--- config.mk ---
export PLATFORM = asap7
export DESIGN_NAME = vga_timing_gen
export DESIGN_NICKNAME = d
export VERILOG_FILES = /design/src/rtl/vga_pkg.sv /design/src/rtl/vga_delay_line.sv /design/src/rtl/vga_timing_gen.sv
export SDC_FILE = /design/constraint.sdc
export NUM_CORES = 1
export LEC_CHECK = 0
export BUFFER_PORTS_ARGS = -buffer_cell BUFx2_ASAP7_75t_R
export CAP_MARGIN = 20
export CORE_ASPECT_RATIO = 0.9
export CORE_MARGIN = 1
export CORE_UTILIZATION = 57
export CORNER = WC
export DETAILED_ROUTE_END_ITERATION = 8
export PLACE_DENSITY = 0.87
export SLEW_MARGIN = 5
export SYNTH_ARGS = -nofsm -noshare
export SYNTH_HDL_FRONTEND = slang
export SYNTH_SLANG_ARGS = --single-unit
--- constraint.sdc ---
# times in ps, capacitances in fF
create_clock -name iClk -period 1223 [get_ports iClk]
set_clock_uncertainty 20 [all_clocks]
set_input_delay 122.3 -clock iClk [delete_from_list [all_inputs] [get_ports iClk]]
set_output_delay 122.3 -clock iClk [all_outputs]
set_load 2 [all_outputs]
--- src/rtl/vga_pkg.sv ---
// Shared VGA constants: standard mode timings, coordinate width, request-lead limit
// and the flag bundle carried through the alignment pipeline.
package vga_pkg;

  localparam int COORD_W      = 12;
  localparam int REQ_LEAD_MAX = 8;

  typedef enum logic [0:0] {
    MODE_640X480_60 = 1'b0,
    MODE_800X600_60 = 1'b1
  } vgaMode_e;

  localparam int M640_H_ACTIVE = 640;
  localparam int M640_H_FRONT  = 16;
  localparam int M640_H_PULSE  = 96;
  localparam int M640_H_BACK   = 48;
  localparam int M640_V_ACTIVE = 480;
  localparam int M640_V_FRONT  = 10;
  localparam int M640_V_PULSE  = 2;
  localparam int M640_V_BACK   = 33;

  localparam int M800_H_ACTIVE = 800;
  localparam int M800_H_FRONT  = 40;
  localparam int M800_H_PULSE  = 128;
  localparam int M800_H_BACK   = 88;
  localparam int M800_V_ACTIVE = 600;
  localparam int M800_V_FRONT  = 1;
  localparam int M800_V_PULSE  = 4;
  localparam int M800_V_BACK   = 23;

  // Timing flags generated from the counters; sync fields mean "inside pulse", not a level.
  typedef struct packed {
    logic de;
    logic hs;
    logic vs;
    logic fs;
  } timingFlags_t;

  function automatic int spanTotal(input int active, input int front, input int pulse,
                                   input int back);
    return active + front + pulse + back;
  endfunction

endpackage

--- src/rtl/vga_delay_line.sv ---
// Fixed-depth register pipeline with asynchronous clear; depth 0 degenerates to a wire.
module vga_delay_line #(
  parameter int WIDTH = 1,
  parameter int DEPTH = 1
) (
  input  logic             iClk,
  input  logic             iRst,
  input  logic [WIDTH-1:0] iD,
  output logic [WIDTH-1:0] oD
);

  generate
    if (DEPTH == 0) begin : gWire
      logic unusedPins;
      assign unusedPins = iClk ^ iRst;
      assign oD = iD;
    end else begin : gPipe
      logic [WIDTH-1:0] stageR [DEPTH];

      // Shift register, stage 0 takes the input
      always_ff @(posedge iClk or posedge iRst) begin
        if (iRst) begin
          for (int i = 0; i < DEPTH; i++) begin
            stageR[i] <= '0;
          end
        end else begin
          stageR[0] <= iD;
          for (int i = 1; i < DEPTH; i++) begin
            stageR[i] <= stageR[i-1];
          end
        end
      end

      assign oD = stageR[DEPTH-1];
    end
  endgenerate

endmodule

--- src/rtl/vga_timing_gen.sv ---
// VGA timing generator with pixel-data request lead and aligned output registers.
// Optional underflow detection enabled by defining VGA_TIMING_GEN_UNDERFLOW_EN.
module vga_timing_gen
  import vga_pkg::*;
#(
  parameter int COLOR_W  = 8,
  parameter int H_ACTIVE = M640_H_ACTIVE,
  parameter int H_FRONT  = M640_H_FRONT,
  parameter int H_PULSE  = M640_H_PULSE,
  parameter int H_BACK   = M640_H_BACK,
  parameter int V_ACTIVE = M640_V_ACTIVE,
  parameter int V_FRONT  = M640_V_FRONT,
  parameter int V_PULSE  = M640_V_PULSE,
  parameter int V_BACK   = M640_V_BACK,
  parameter bit HS_POL   = 1'b0,
  parameter bit VS_POL   = 1'b0,
  parameter int REQ_LEAD = 2
) (
  input  logic               iClk,
  input  logic               iRst,
  input  logic [COLOR_W-1:0] iR,
  input  logic [COLOR_W-1:0] iG,
  input  logic [COLOR_W-1:0] iB,
  input  logic               iValid,
  output logic [COLOR_W-1:0] oR,
  output logic [COLOR_W-1:0] oG,
  output logic [COLOR_W-1:0] oB,
  output logic               oHSync,
  output logic               oVSync,
  output logic               oDE,
  output logic               oDataRequest,
  output logic [COORD_W-1:0] oX,
  output logic [COORD_W-1:0] oY,
  output logic               oFrameStart,
  output logic               oUnderflow,
  input  logic               iClearErr
);

  localparam int H_TOTAL  = spanTotal(H_ACTIVE, H_FRONT, H_PULSE, H_BACK);
  localparam int V_TOTAL  = spanTotal(V_ACTIVE, V_FRONT, V_PULSE, V_BACK);
  localparam int HW       = $clog2(H_TOTAL);
  localparam int VW       = $clog2(V_TOTAL);
  localparam int HS_START = H_ACTIVE + H_FRONT;
  localparam int VS_START = V_ACTIVE + V_FRONT;
  localparam int LEAD     = (REQ_LEAD > REQ_LEAD_MAX) ? REQ_LEAD_MAX : REQ_LEAD;

  localparam logic [HW-1:0] H_LAST = HW'(H_TOTAL - 1);
  localparam logic [VW-1:0] V_LAST = VW'(V_TOTAL - 1);

  logic [HW-1:0] hcR;
  logic [VW-1:0] vcR;
  timingFlags_t  flagsS;
  timingFlags_t  flagsD;
  logic          dataReqS;
  logic          validS;
  logic          pixelOkS;

  // Pixel and line counters; both wrap together at the end of the frame
  always_ff @(posedge iClk or posedge iRst) begin
    if (iRst) begin
      hcR <= '0;
      vcR <= '0;
    end else if (hcR == H_LAST) begin
      hcR <= '0;
      if (vcR == V_LAST) begin
        vcR <= '0;
      end else begin
        vcR <= vcR + VW'(1);
      end
    end else begin
      hcR <= hcR + HW'(1);
    end
  end

  // Timing flags decoded straight from the counters (un-delayed request timebase)
  always_comb begin
    flagsS    = '0;
    flagsS.de = (int'(hcR) < H_ACTIVE) && (int'(vcR) < V_ACTIVE);
    flagsS.hs = (int'(hcR) >= HS_START) && (int'(hcR) < HS_START + H_PULSE);
    flagsS.vs = (int'(vcR) >= VS_START) && (int'(vcR) < VS_START + V_PULSE);
    flagsS.fs = (hcR == '0) && (vcR == '0);
    dataReqS  = flagsS.de && !iRst;
  end

  assign oDataRequest = dataReqS;
  assign oX           = dataReqS ? COORD_W'(hcR) : '0;
  assign oY           = dataReqS ? COORD_W'(vcR) : '0;

  // Flags wait LEAD cycles so they meet the pixel data sampled in the same cycle
  vga_delay_line #(
    .WIDTH ($bits(timingFlags_t)),
    .DEPTH (LEAD)
  ) uFlagDelay (
    .iClk (iClk),
    .iRst (iRst),
    .iD   (flagsS),
    .oD   (flagsD)
  );

`ifdef VGA_TIMING_GEN_UNDERFLOW_EN
  assign validS = iValid;

  // Sticky underflow: a missing pixel beats a simultaneous clear
  always_ff @(posedge iClk or posedge iRst) begin
    if (iRst) begin
      oUnderflow <= 1'b0;
    end else if (flagsD.de && !iValid) begin
      oUnderflow <= 1'b1;
    end else if (iClearErr) begin
      oUnderflow <= 1'b0;
    end else begin
      oUnderflow <= oUnderflow;
    end
  end
`else
  logic unusedInputs;
  assign unusedInputs = iValid ^ iClearErr;
  assign validS       = 1'b1;
  assign oUnderflow   = 1'b0;
`endif

  assign pixelOkS = flagsD.de && validS;

  // Output register stage: sample pixel data and apply sync polarity
  always_ff @(posedge iClk or posedge iRst) begin
    if (iRst) begin
      oR          <= '0;
      oG          <= '0;
      oB          <= '0;
      oDE         <= 1'b0;
      oHSync      <= ~HS_POL;
      oVSync      <= ~VS_POL;
      oFrameStart <= 1'b0;
    end else begin
      oDE         <= flagsD.de;
      oHSync      <= flagsD.hs ? HS_POL : ~HS_POL;
      oVSync      <= flagsD.vs ? VS_POL : ~VS_POL;
      oFrameStart <= flagsD.fs;
      if (pixelOkS) begin
        oR <= iR;
        oG <= iG;
        oB <= iB;
      end else begin
        oR <= '0;
        oG <= '0;
        oB <= '0;
      end
    end
  end

endmodule

==> Yosys cells after proc, flatten, opt, wreduce, memory -nomap -nowiden <==
Index checks and enable logic that the tools add are counted.
{ "word_totals": {"in_bits": 28, "word_cells": 38, "register_bits": 56, "out_inout_bits": 54} }
{ "op_classes": {"n_addsub": 2, "n_eq_ne": 2, "magnitude_cmp": 6, "n_mux": 9, "n_reduce_logical": 8} }
{ "op_table": {"columns": ["cell", "n"], "rows": [
  ["2-to-1 mux 10 bit", 4],
  ["2-to-1 mux 8 bit", 3],
  ["adder 10 x 1 -> 10 bit (second input constant)", 2],
  ["== test 10 bit (second input constant)", 2],
  ["logical NOT 10 bit", 2],
  ["less-than comparator 10 bit (second input constant)", 2],
  ["less-than comparator 10 x 9 -> 1 bit (second input constant)", 2],
  ["greater-or-equal comparator 10 bit (second input constant)", 1],
  ["greater-or-equal comparator 10 x 9 -> 1 bit (second input constant)", 1],
  ["logical AND 1 bit", 5],
  ["2-to-1 mux 1 bit", 2],
  ["logical NOT 1 bit", 1]
]} }

==> Depth between registers and ports, before layout <==
Gate-level depths: netlist (run 1).
{ "depth": {"word_depth": 4, "depth_mapped": 7, "mapped_depth_nobuf": 4} }

==> By module <==
From an unflattened synthesis (run 1), not the netlist that was laid out.
{ "unflattened": {"cells_unflattened": 260, "area_unflattened_um2": 38.316} }
{ "modules_own_cells": {"columns": ["mod", "cells_each", "instances", "area_each_um2"], "rows": [
  ["vga_timing_gen", 238, 1, 34.292],
  ["vga_delay_line", 22, 1, 4.024]
]} }

==> Worst setup path before layout (run 1) <==
OpenSTA, ideal clock, no wires.
{ "synth_timing": {"path_type": "in2out", "startpoint": "in iRst", "endpoint": "out oDataRequest", "arrival_time_ps": 634.1, "stages": 4, "path_buffers": 1, "slack_ps": 446.6, "t_required_ps": 1080.7, "path_cell_list": "INVx1 > NAND2x1 > BUFx3 > INVx1"} }
{ "synth_between": {"elab_chain_cells": 2} }
{ "synth_rtl": {"columns": ["item", "line", "text"], "rows": [
  ["start: declaration", "vga_timing_gen.sv:20", "input logic iRst,"],
  ["logical NOT 1 bit (no line)", null, null],
  ["logical AND 1 bit", "vga_timing_gen.sv:82", "dataReqS = flagsS.de && !iRst;"],
  ["end: declaration", "vga_timing_gen.sv:31", "output logic oDataRequest,"]
]} }
No other way between the ends.

==> Worst setup path in the final report (run 1) <==
{ "layout_timing": {"startpoint": "reg vcR[5]", "endpoint": "out oY[5]"} }
{ "layout_between": {"elab_chain_cells": 4} }
{ "layout_rtl": {"columns": ["item", "line", "text"], "rows": [
  ["start: declaration", "vga_timing_gen.sv:51", "logic [VW-1:0] vcR;"],
  ["start signal: assignment", "vga_timing_gen.sv:68", "vcR <= vcR + VW'(1);"],
  ["less-than comparator 10 x 9 -> 1 bit", "vga_timing_gen.sv:78", "flagsS.de = (int'(hcR) < H_ACTIVE) && (int'(vcR) < V_ACTIVE);"],
  ["logical AND 1 bit", "vga_timing_gen.sv:78", null],
  ["logical AND 1 bit", "vga_timing_gen.sv:82", null],
  ["2-to-1 mux 10 bit *", "vga_timing_gen.sv:87", "assign oY = dataReqS ? COORD_W'(vcR) : '0;"],
  ["end: declaration", "vga_timing_gen.sv:33", "output logic [COORD_W-1:0] oY,"]
]} }
Every way passes the cells marked *; elsewhere a longest branch is shown, timed or not.

==> results.yml, run 1 <==
clock_network:
  cts_tree: "done"
  ctsHtreeMaxLevel: 2
  cts_clock_pin_slew_for_the_worst_setup_and_hold_paths_ps: 80
  clk_path_buf_depth: 2
  cts_bufs_inserted: 5
  post_cts.repair.setup_buffers: 0
  cts-hold-fix-buffers: 0
  cts_root_buf: "BUFx2_ASAP7_75t_R"
  post_cts_resize_count: 0
  clock-sinks: 56
  clock_latency_ps: 90
power_and_ir_drop:
  seq_power_share: 0.523
  clockPowerShare: 0.354
  part_of_the_total_power_dissipated_in_combinational_logic: 0.123
  power_per_cell_area_mw_per_mm2: 1280
  netSwitchingFraction: 0.307
  switching_power_mw: 0.0179
  power.ir.vdd_worst_v: 0.000452
  power.leakage_nw: 444
  finalPower_mw: 0.0583
  cellInternalPower_mw: 0.0400
route:
  vias: 2361
  drc: 0
  detail_route.vias_per_cell: 5.63
  detail_route.iter0.violations: 72
  route.detailed.wl_per_inst_um: 1.49
  postRouteAntennaNets: 0
  firstDrtPassIters: 2
  route.final.wire_length_um: 624
synthesis:
  syn-cell-area_um2: 37.3
  synth-seq-cells: 56
  largest_area_contributor_in_the_synthesized_netlist: "DFFASRHQNx1_ASAP7_75t_R"
  share_of_async_settable_or_async_resettable_flops_after_synthesis: 1.00
  netlist-cell-type-count: 33
  ys_dominant_reg_cell: "DFFASRHQNx1_ASAP7_75t_R"
  synth_top_area_share: 0.570
  yosysMostFrequentCell: "DFFASRHQNx1_ASAP7_75t_R"
  syn-mean-instance-area_um2: 0.153
  ys_warn_count: 1
  synth_commonest_cells: "DFFASRHQNx1_ASAP7_75t_R, INVx1_ASAP7_75t_R, AND2x2_ASAP7_75t_R, NOR2x1_ASAP7_75t_R, BUFx2_ASAP7_75t_R"
  synthesis.instances: 243
  synth_sequential_area_ratio: 0.570
  dominant_cells_by_area_after_synthesis: "DFFASRHQNx1_ASAP7_75t_R, AND2x2_ASAP7_75t_R, INVx1_ASAP7_75t_R"
timing:
  worst_pin_slew_ps: 270
  period_share: 0.619
  rsz0062_at_grt: "false"
  hold_slack_ps: 20.7
  hold_viol: 0
  fmax_ghz: 1.32
  drv_slew: 0
  setup_viol_count_final: 0
  finalWorstPathRequiredPeriod_ps: 758
  timing.final.ws_setup_ps: 465
  final.setup.tns_ps: 0
  headroom_to_the_max_slew_limit: 0.155
layout:
  num_antenna_cells: 0
  design.final.nets: 390
  final_layout_size_suffix_gt1_frac: 0.355
  synthToLayoutAreaGrowth_pct: 22.6
  n_fill_cell: 360
global_route:
  grt_util_all_layers: 0.0783
  grt_pass1_vias: 2238
  grt_pass1_wl_mm: 1.01
  globalRoute.totalOverflow: 0
  maximum_number_of_pins_on_one_net_before_global_route_repair: 39
setup_path:
  setup.worst_path.start_class: "flop"
  critical_path.max_stage_delay_ps: 146
  crit_buf_inv: 1
  critPathCaptureType: "primary output"
  worstPathArrival_ps: 615
  worstPathRequired_ps: 1081
  worst-path-max-fanout: 15
  kind_of_critical_path: "reg -> out"
  cp_cell_sequence: "OR4x1 > AND3x1 > NAND2x1 > NOR2x1 > BUFx2"
  top_cell_family_by_delay_on_the_critical_path: "simple AND/OR/NAND/NOR gates"
  critical_path.slowest_cell: "DFFASRHQNx1_ASAP7_75t_R"
place:
  finalWeightedCongestion: 0.496
  dp_worst_setup_slack_ps: 578
  port-buffer-count: 73
  hpwl_um: 479
floorplan:
  coreArea_um2: 64.1
  chipWidth_um: 10.5
  placement_rows: 28
  start_util: 0.581
  ios: 82
  die_h_um: 9.67
  design.die.area_um2: 102
worst_hold_path:
  worst_hold_path_type: "in -> reg"
job:
  cap_viol_max_count: 0
run_status:
  status: "finished clean"
[power by group through the flow]
stage          clock, mW  sequential, mW  combinational, mW
2_1_floorplan          0          0.0315            0.00479
3_3_place_gp           0          0.0314            0.00705
3_5_place_dp           0          0.0315            0.00715
4_1_cts           0.0208          0.0305            0.00716
5_1_grt           0.0219          0.0306            0.00764
6_report          0.0207          0.0305            0.00715
[final timing paths]
kind / startpoint / to / slack (ps) / cells past startpoint
setup / recovery: vcR[5] / oY[5] / 465 / 5
hold / removal: iG[6] / oG[6] / 21 / 2
setup reg to reg: hcR[0] / vcR[8] / 622 / 4
hold reg to reg: uFlagDelay.oD[2] / oHSync / 38 / 0
max in group asynchronous: iRst / oVSync / 927 / 3
min in group asynchronous: iRst / oB[6] / 34 / 2
[sequential cells by signal, summed over array words and instances (netlist names)]
| signal | cells |
|---|---|
| hcR | 10 |
| oHSync | 1 |
| oDE | 1 |
| oB | 8 |
| vcR | 10 |
| oVSync | 1 |
| oG | 8 |
| oR | 8 |
| uFlagDelay.oD | 4 |
| uFlagDelay.gPipe.stageR | 4 |
| oFrameStart | 1 |
[per-stage QoR]
| stage | cells | cell area (µm²) | utilization |
|---|---|---|---|
| finish | 419 | 45.7 | 0.713 |
| global route | 419 | 45.7 | 0.713 |
| CTS | 419 | 45.7 | 0.713 |
| detailed placement | 411 | 44.9 | 0.701 |
| global placement | 411 | 44.9 | 0.701 |
| floorplan | 303 | 39.9 | - |
[routing by layer]
| metal | track usage | wire length [µm] |
|---|---|---|
| M2 | 0.161 | 203 |
| M3 | 0.162 | 302 |
| M4 | 0.0275 | 72 |
| M5 | 0.0329 | 45 |
| M6 | 0 | 0 |
| M7 | 0 | 0 |
[worst register-to-register path: stages (launching register included)]
cell and delay (ps):
DFFASRHQNx1_ASAP7_75t_R 151, OR5x1_ASAP7_75t_R 120, OR5x2_ASAP7_75t_R 143, OR5x1_ASAP7_75t_R 87, XOR2x2_ASAP7_75t_R 54
[kinds of logic after synthesis]
family | count (synthesis) | share of synthesized area
simple gates | 91 | 0.231
buf+inv | 68 | 0.109
flops | 56 | 0.570
compound gates | 18 | 0.0540
xor+xnor | 8 | 0.0344
other cells | 2 | 0.00235
[cell usage in the layout, fill, tap and decap left out, types with 5 or more instances in the layout]
cell                     netlist  routed
TIEHIx1_ASAP7_75t_R            1      56
DFFASRHQNx1_ASAP7_75t_R       56      56
AND2x2_ASAP7_75t_R            28      28
TIELOx1_ASAP7_75t_R            1       6
AO21x1_ASAP7_75t_R             5       5
AND3x1_ASAP7_75t_R            10      10
OAI21x1_ASAP7_75t_R            5       5
NOR2x1_ASAP7_75t_R            16      16
BUFx2_ASAP7_75t_R             14      79
INVx1_ASAP7_75t_R             46      45
OR3x1_ASAP7_75t_R             11      11
XOR2x2_ASAP7_75t_R             7       7
[area by class of cell]
type	instances	area (µm²)	area share
tie cells	62	2.71	0.0593
flip-flops and latches	56	21.2	0.465
repair buffers	74	5.39	0.118
inverters	46	2.04	0.0447
clock inverters	2	0.219	0.00479
well taps	56	1.63	0.0357
clock buffers	6	0.569	0.0124
multi-input cells	117	11.9	0.260
(Power assumes the default switching activity.)
==> inputs of run 2 (changes only) <==
Settings changed: CORE_UTILIZATION 57 to 48, PLACE_DENSITY 0.87 to 0.79.
Clock period 1223 ps to 690 ps, I/O delays scaled along.
==> results.yml, run 2 (same netlist as run 1, synthesis figures left out) <==
floorplan:
  ios: 82
  start_util: 0.498
  placement_rows: 30
  chipWidth_um: 11.3
  coreArea_um2: 74.8
  design.die.area_um2: 117
  die_h_um: 10.4
setup_path:
  top_cell_family_by_delay_on_the_critical_path: "simple AND/OR/NAND/NOR gates"
  setup.worst_path.start_class: "flop"
  critPathCaptureType: "primary output"
  worstPathRequired_ps: 601
  cp_cell_sequence: "OR4x1 > AND3x1 > NAND2x2 > BUFx6f > NOR2x1 > BUFx2"
  critical_path.slowest_cell: "DFFASRHQNx1_ASAP7_75t_R"
  critical_path.max_stage_delay_ps: 143
  worst-path-max-fanout: 8
  worstPathArrival_ps: 548
  kind_of_critical_path: "reg -> out"
  crit_buf_inv: 2
route:
  postRouteAntennaNets: 0
  detail_route.vias_per_cell: 5.59
  route.final.wire_length_um: 700
  detail_route.iter0.violations: 116
  firstDrtPassIters: 2
  drc: 0
  vias: 2650
  route.detailed.wl_per_inst_um: 1.48
global_route:
  globalRoute.totalOverflow: 0
  grt_pass1_wl_mm: 1.13
  maximum_number_of_pins_on_one_net_before_global_route_repair: 39
  grt_pass1_vias: 2473
  grt_util_all_layers: 0.0735
layout:
  final_layout_size_suffix_gt1_frac: 0.437
  top_library_cells_by_usage_in_the_layout_fill_and_taps_aside: "BUFx2_ASAP7_75t_R, DFFASRHQNx1_ASAP7_75t_R, TIEHIx1_ASAP7_75t_R"
  synthToLayoutAreaGrowth_pct: 33.1
  final_core_util: 0.663
  design.final.nets: 441
  most_common_library_cell_in_the_layout_ignoring_fill_and_taps: "BUFx2_ASAP7_75t_R"
  n_fill_cell: 404
  num_antenna_cells: 0
  largestRegisters: "hcR (10), vcR (10)"
timing:
  setup_viol_count_final: 0
  timing.final.ws_setup_ps: 52.9
  drv_slew: 0
  final.setup.tns_ps: 0
  rsz0062_at_grt: "false"
  fmax_ghz: 1.57
  hold_viol: 0
  finalWorstPathRequiredPeriod_ps: 637
  headroom_to_the_max_slew_limit: 0.321
  worst_pin_slew_ps: 217
  period_share: 0.923
clock_network:
  post_cts.repair.setup_buffers: 0
  clock_latency_ps: 86
  clk_path_buf_depth: 2
  clock-sinks: 56
  cts_clock_pin_slew_for_the_worst_setup_and_hold_paths_ps: 70
  ctsHtreeMaxLevel: 2
  cts_bufs_inserted: 5
  cts_tree: "done"
  cts_root_buf: "BUFx2_ASAP7_75t_R"
place:
  port-buffer-count: 73
  finalWeightedCongestion: 0.490
  dp_worst_setup_slack_ps: 128
  hpwl_um: 484
power_and_ir_drop:
  power.ir.vdd_worst_v: 0.000952
  finalPower_mw: 0.105
  power.leakage_nw: 494
  power_per_cell_area_mw_per_mm2: 2110
run_status:
  status: "finished clean"
worst_hold_path:
  worst_hold_path_type: "in -> reg"
job:
  cap_viol_max_count: 0
-- run 2: cell types whose count changed in the layout (fill, tap and decap cells not counted) --
cell,previous run,this run
INVx3_ASAP7_75t_R,1,2
NAND2x2_ASAP7_75t_R,0,1
BUFx6f_ASAP7_75t_R,0,1
NAND2x1_ASAP7_75t_R,4,3
BUFx2_ASAP7_75t_R,79,130
INVx5_ASAP7_75t_R,1,0
INVx6_ASAP7_75t_R,1,0
-- run 2: worst min-delay path, stage by stage --
cell and delay (ps):
BUFx2_ASAP7_75t_R 23, BUFx2_ASAP7_75t_R 27, AND2x2_ASAP7_75t_R 28
-- run 2: layout make-up --
type                       count  area (µm²)  share of cell area
tie                           62        2.71              0.0547
sequential                    56        21.2               0.428
multi-input combinational    117        12.0               0.241
tap                           60        1.75              0.0353
clock inverter                 1      0.0729             0.00147
inverter                      46        2.04              0.0412
clock buffer                   7       0.642              0.0129
timing repair buffer         125        9.19               0.185
-- run 2: metal layers --
metal	routed length, µm	track usage	vias to the layer above
M1	-	-	1025
M2	233	0.157	1416
M3	349	0.149	164
M4	77	0.0305	43
M5	38	0.0241	2
M6	0	0	0
M7	0	0	-
-- run 2: worst paths after layout --
path / from / to / slack (ps) / depth (start not counted)
worst max-delay path: vcR[5] / oY[3] / 53 / 6
worst min-delay path: iB[4] / oB[4] / 6 / 3
worst max register to register: hcR[0] / vcR[3] / 120 / 5
worst min register to register: uFlagDelay.oD[2] / oHSync / 35 / 0
max in group asynchronous: iRst / hcR[8] / 445 / 4
min in group asynchronous: iRst / oG[7] / 17 / 3
-- run 2: through the flow --
| stage | cells | hold slack (ps) | cell area, µm² |
|---|---|---|---|
| finish | 474 | 6.42 | 49.6 |
| global route | 474 | 1.35 | 49.6 |
| CTS | 463 | 0.537 | 48.7 |
| detailed placement | 418 | 42.6 | 45.3 |
| global placement | 418 | 42.1 | 45.3 |
| floorplan | 303 | 41.9 | 39.9 |
-- run 2: repair_timing --
| item | 4_1_cts | 5_1_grt |
|---|---|---|
| setup endpoints to repair | 0 | 1 |
| gates resized for setup | 0 | 1 |
| endpoints found under the hold margin | 53 | 11 |
| hold buffers | 37 | 11 |
-- run 2: report_power, final --
part	leakage, nW	total (mW)	switching [mW]	internal, mW
Combinational	356	0.0164	0.00831	0.00774
Clock	11.0	0.0343	0.0220	0.0123
Sequential	128	0.0540	0.000486	0.0534
Total	494	0.105	0.0308	0.0734
==> inputs of run 3 (changes only) <==
Settings changed: CORE_UTILIZATION 48 to 53, PLACE_DENSITY 0.79 to 0.82, SYNTH_HIERARCHICAL set to 1, SYNTH_MINIMUM_KEEP_SIZE set to 0, TNS_END_PERCENT set to 10.
Clock period 690 ps to 680 ps, I/O delays scaled along.
==> results.yml, run 3 <==
clock_network:
  cts_bufs_inserted: 5
  cts_clock_pin_slew_for_the_worst_setup_and_hold_paths_ps: 76
  clock_latency_ps: 89
  cts_tree: "done"
  clock-sinks: 56
  clk_path_buf_depth: 2
  ctsHtreeMaxLevel: 2
  cts_root_buf: "BUFx2_ASAP7_75t_R"
  post_cts_resize_count: 0
worst_hold_path:
  hp-start: "iR[1]"
  whs_endpoint: "oR[1]"
  min_delay_path_depth: 4
  worst_hold_path_type: "in -> reg"
setup_path:
  critical_path.slowest_cell: "DFFASRHQNx1_ASAP7_75t_R"
  worstPathArrival_ps: 555
  critical_path.max_stage_delay_ps: 145
  reg2reg_slack_ps: 121
  worstPathRequired_ps: 592
  kind_of_critical_path: "reg -> out"
  worstRegToRegCells: 4
  cp_cell_sequence: "OR4x1 > AND3x1 > NAND2x1 > BUFx2 > NOR2x1 > BUFx2"
  top_cell_family_by_delay_on_the_critical_path: "simple AND/OR/NAND/NOR gates"
  worstReg2RegStart: "hcR[0]"
  crit_buf_inv: 2
  critPathCaptureType: "primary output"
  critPathMostFrequentCell: "BUFx2_ASAP7_75t_R"
  setup.worst_path.start_class: "flop"
  worst-path-max-fanout: 15
  r2r_endpoint: "vcR[4]"
power_and_ir_drop:
  power.ir.vdd_worst_v: 0.000901
  cellInternalPower_mw: 0.0778
  netSwitchingFraction: 0.295
  power_per_cell_area_mw_per_mm2: 2200
  part_of_the_total_power_dissipated_in_combinational_logic: 0.153
  seq_power_share: 0.494
  switching_power_mw: 0.0327
  clockPowerShare: 0.354
  power.leakage_nw: 518
  finalPower_mw: 0.111
timing:
  hold_slack_ps: 22.9
  setup_viol_count_final: 0
  drv_slew: 0
  rsz0062_at_grt: "false"
  final.setup.tns_ps: 0
  fmax_ghz: 1.56
  hold_viol: 0
  period_share: 0.945
  worst_pin_slew_ps: 235
  finalWorstPathRequiredPeriod_ps: 643
  headroom_to_the_max_slew_limit: 0.266
global_route:
  grt_pass1_wl_mm: 1.23
  grt_util_all_layers: 0.0863
  grt_pass1_vias: 2665
  maximum_number_of_pins_on_one_net_before_global_route_repair: 35
  globalRoute.totalOverflow: 0
floorplan:
  placement_rows: 29
  die_h_um: 10.1
  ios: 82
  chipWidth_um: 11.0
  design.die.area_um2: 110
  start_util: 0.549
  coreArea_um2: 69.8
synthesis:
  syn-cell-area_um2: 38.3
  synth_sequential_area_ratio: 0.554
  largest_area_contributor_in_the_synthesized_netlist: "DFFASRHQNx1_ASAP7_75t_R"
  synth-seq-cells: 56
  synthesis.instances: 260
  netlist-cell-type-count: 28
  synth_commonest_cells: "DFFASRHQNx1_ASAP7_75t_R, INVx1_ASAP7_75t_R, AND2x2_ASAP7_75t_R, BUFx2_ASAP7_75t_R, NOR2x1_ASAP7_75t_R"
  syn-mean-instance-area_um2: 0.147
  ys_dominant_reg_cell: "DFFASRHQNx1_ASAP7_75t_R"
  synth_top_area_share: 0.554
  yosysMostFrequentCell: "DFFASRHQNx1_ASAP7_75t_R"
  ys_warn_count: 33
  share_of_async_settable_or_async_resettable_flops_after_synthesis: 1.00
  dominant_cells_by_area_after_synthesis: "DFFASRHQNx1_ASAP7_75t_R, AND2x2_ASAP7_75t_R, INVx1_ASAP7_75t_R"
route:
  detail_route.vias_per_cell: 5.63
  vias: 2718
  firstDrtPassIters: 4
  drc: 0
  detail_route.iter0.violations: 72
  route.final.wire_length_um: 746
  postRouteAntennaNets: 0
  route.detailed.wl_per_inst_um: 1.54
layout:
  top_library_cells_by_usage_in_the_layout_fill_and_taps_aside: "BUFx2_ASAP7_75t_R, DFFASRHQNx1_ASAP7_75t_R, TIEHIx1_ASAP7_75t_R"
  num_antenna_cells: 0
  final_layout_size_suffix_gt1_frac: 0.438
  largestRegisters: "hcR (10), vcR (10)"
  design.final.nets: 452
  most_common_library_cell_in_the_layout_ignoring_fill_and_taps: "BUFx2_ASAP7_75t_R"
  synthToLayoutAreaGrowth_pct: 31.7
  post_layout_nonfiller_instances: 483
place:
  port-buffer-count: 73
  finalWeightedCongestion: 0.497
  dp_cells: 424
  hpwl_um: 512
job:
  cap_viol_max_count: 0
run_status:
  status: "finished clean"
## run 3: cell families (layout without fill, tap and decap cells)
| logic type | Yosys count | count (layout) | synth area share |
|---|---|---|---|
| buffers and inverters | 81 | 187 | 0.125 |
| xor gates and xnor gates | 9 | 9 | 0.0377 |
| AOI/OAI and AO/OA | 14 | 14 | 0.0422 |
| DFF | 56 | 56 | 0.554 |
| other | 3 | 62 | 0.00342 |
| and+or+nand+nor | 97 | 97 | 0.237 |
## run 3: how the worst max path moves through the flow
stage / startpoint / to / cells past startpoint
5_1_grt: vcR[5] / oY[3] / 6
2_1_floorplan: iRst / oDataRequest / 4
3_3_place_gp: hcR[0] / vcR[4] / 4
4_1_cts: vcR[5] / oY[3] / 6
3_5_place_dp: hcR[0] / vcR[4] / 4
6_report: vcR[5] / oY[3] / 6
## run 3: stage by stage
step | util | setup WS, ps | area [µm²]
detailed placement | 0.658 | 136 | 45.9
finish | 0.723 | 37.5 | 50.5
global route | 0.723 | 11.4 | 50.5
floorplan | - | 48.0 | 40.9
CTS | 0.722 | 39.6 | 50.4
global placement | 0.658 | 142 | 45.9
## run 3: cell type report
class | count | area, µm²
sequential | 56 | 21.2
fill | 329 | 19.3
multi-input combinational | 120 | 12.2
timing repair buffer | 127 | 9.26
tie | 62 | 2.71
inverter | 52 | 2.55
tap | 58 | 1.69
clock buffer | 7 | 0.744
clock inverter | 1 | 0.117
## run 3: power groups by stage
stage / clock (mW) / sequential (mW) / combinational [mW]
floorplan: 0 / 0.0565 / 0.00843
global placement: 0 / 0.0565 / 0.0126
detailed placement: 0 / 0.0565 / 0.0128
CTS: 0.0395 / 0.0548 / 0.0166
global route: 0.0417 / 0.0549 / 0.0180
finish: 0.0393 / 0.0548 / 0.0169
## run 3: per-layer routing
layer	vias up	wire length, µm	global-route usage
M1	1049	-	-
M2	1424	244	0.170
M3	194	396	0.196
M4	49	73	0.0317
M5	2	32	0.0202
M6	0	0	0
M7	-	0	0
## run 3: worst reg2reg max path: cells and delay by family (launching register included)
family        cells  stage delay, ps
simple gates      3             308
flops             1             149
xor+xnor          1              57
## run 3: repair_timing
item                                   CTS  global route
setup buffers                            0             0
endpoints found under the hold margin   46             2
hold buffers                            50             1
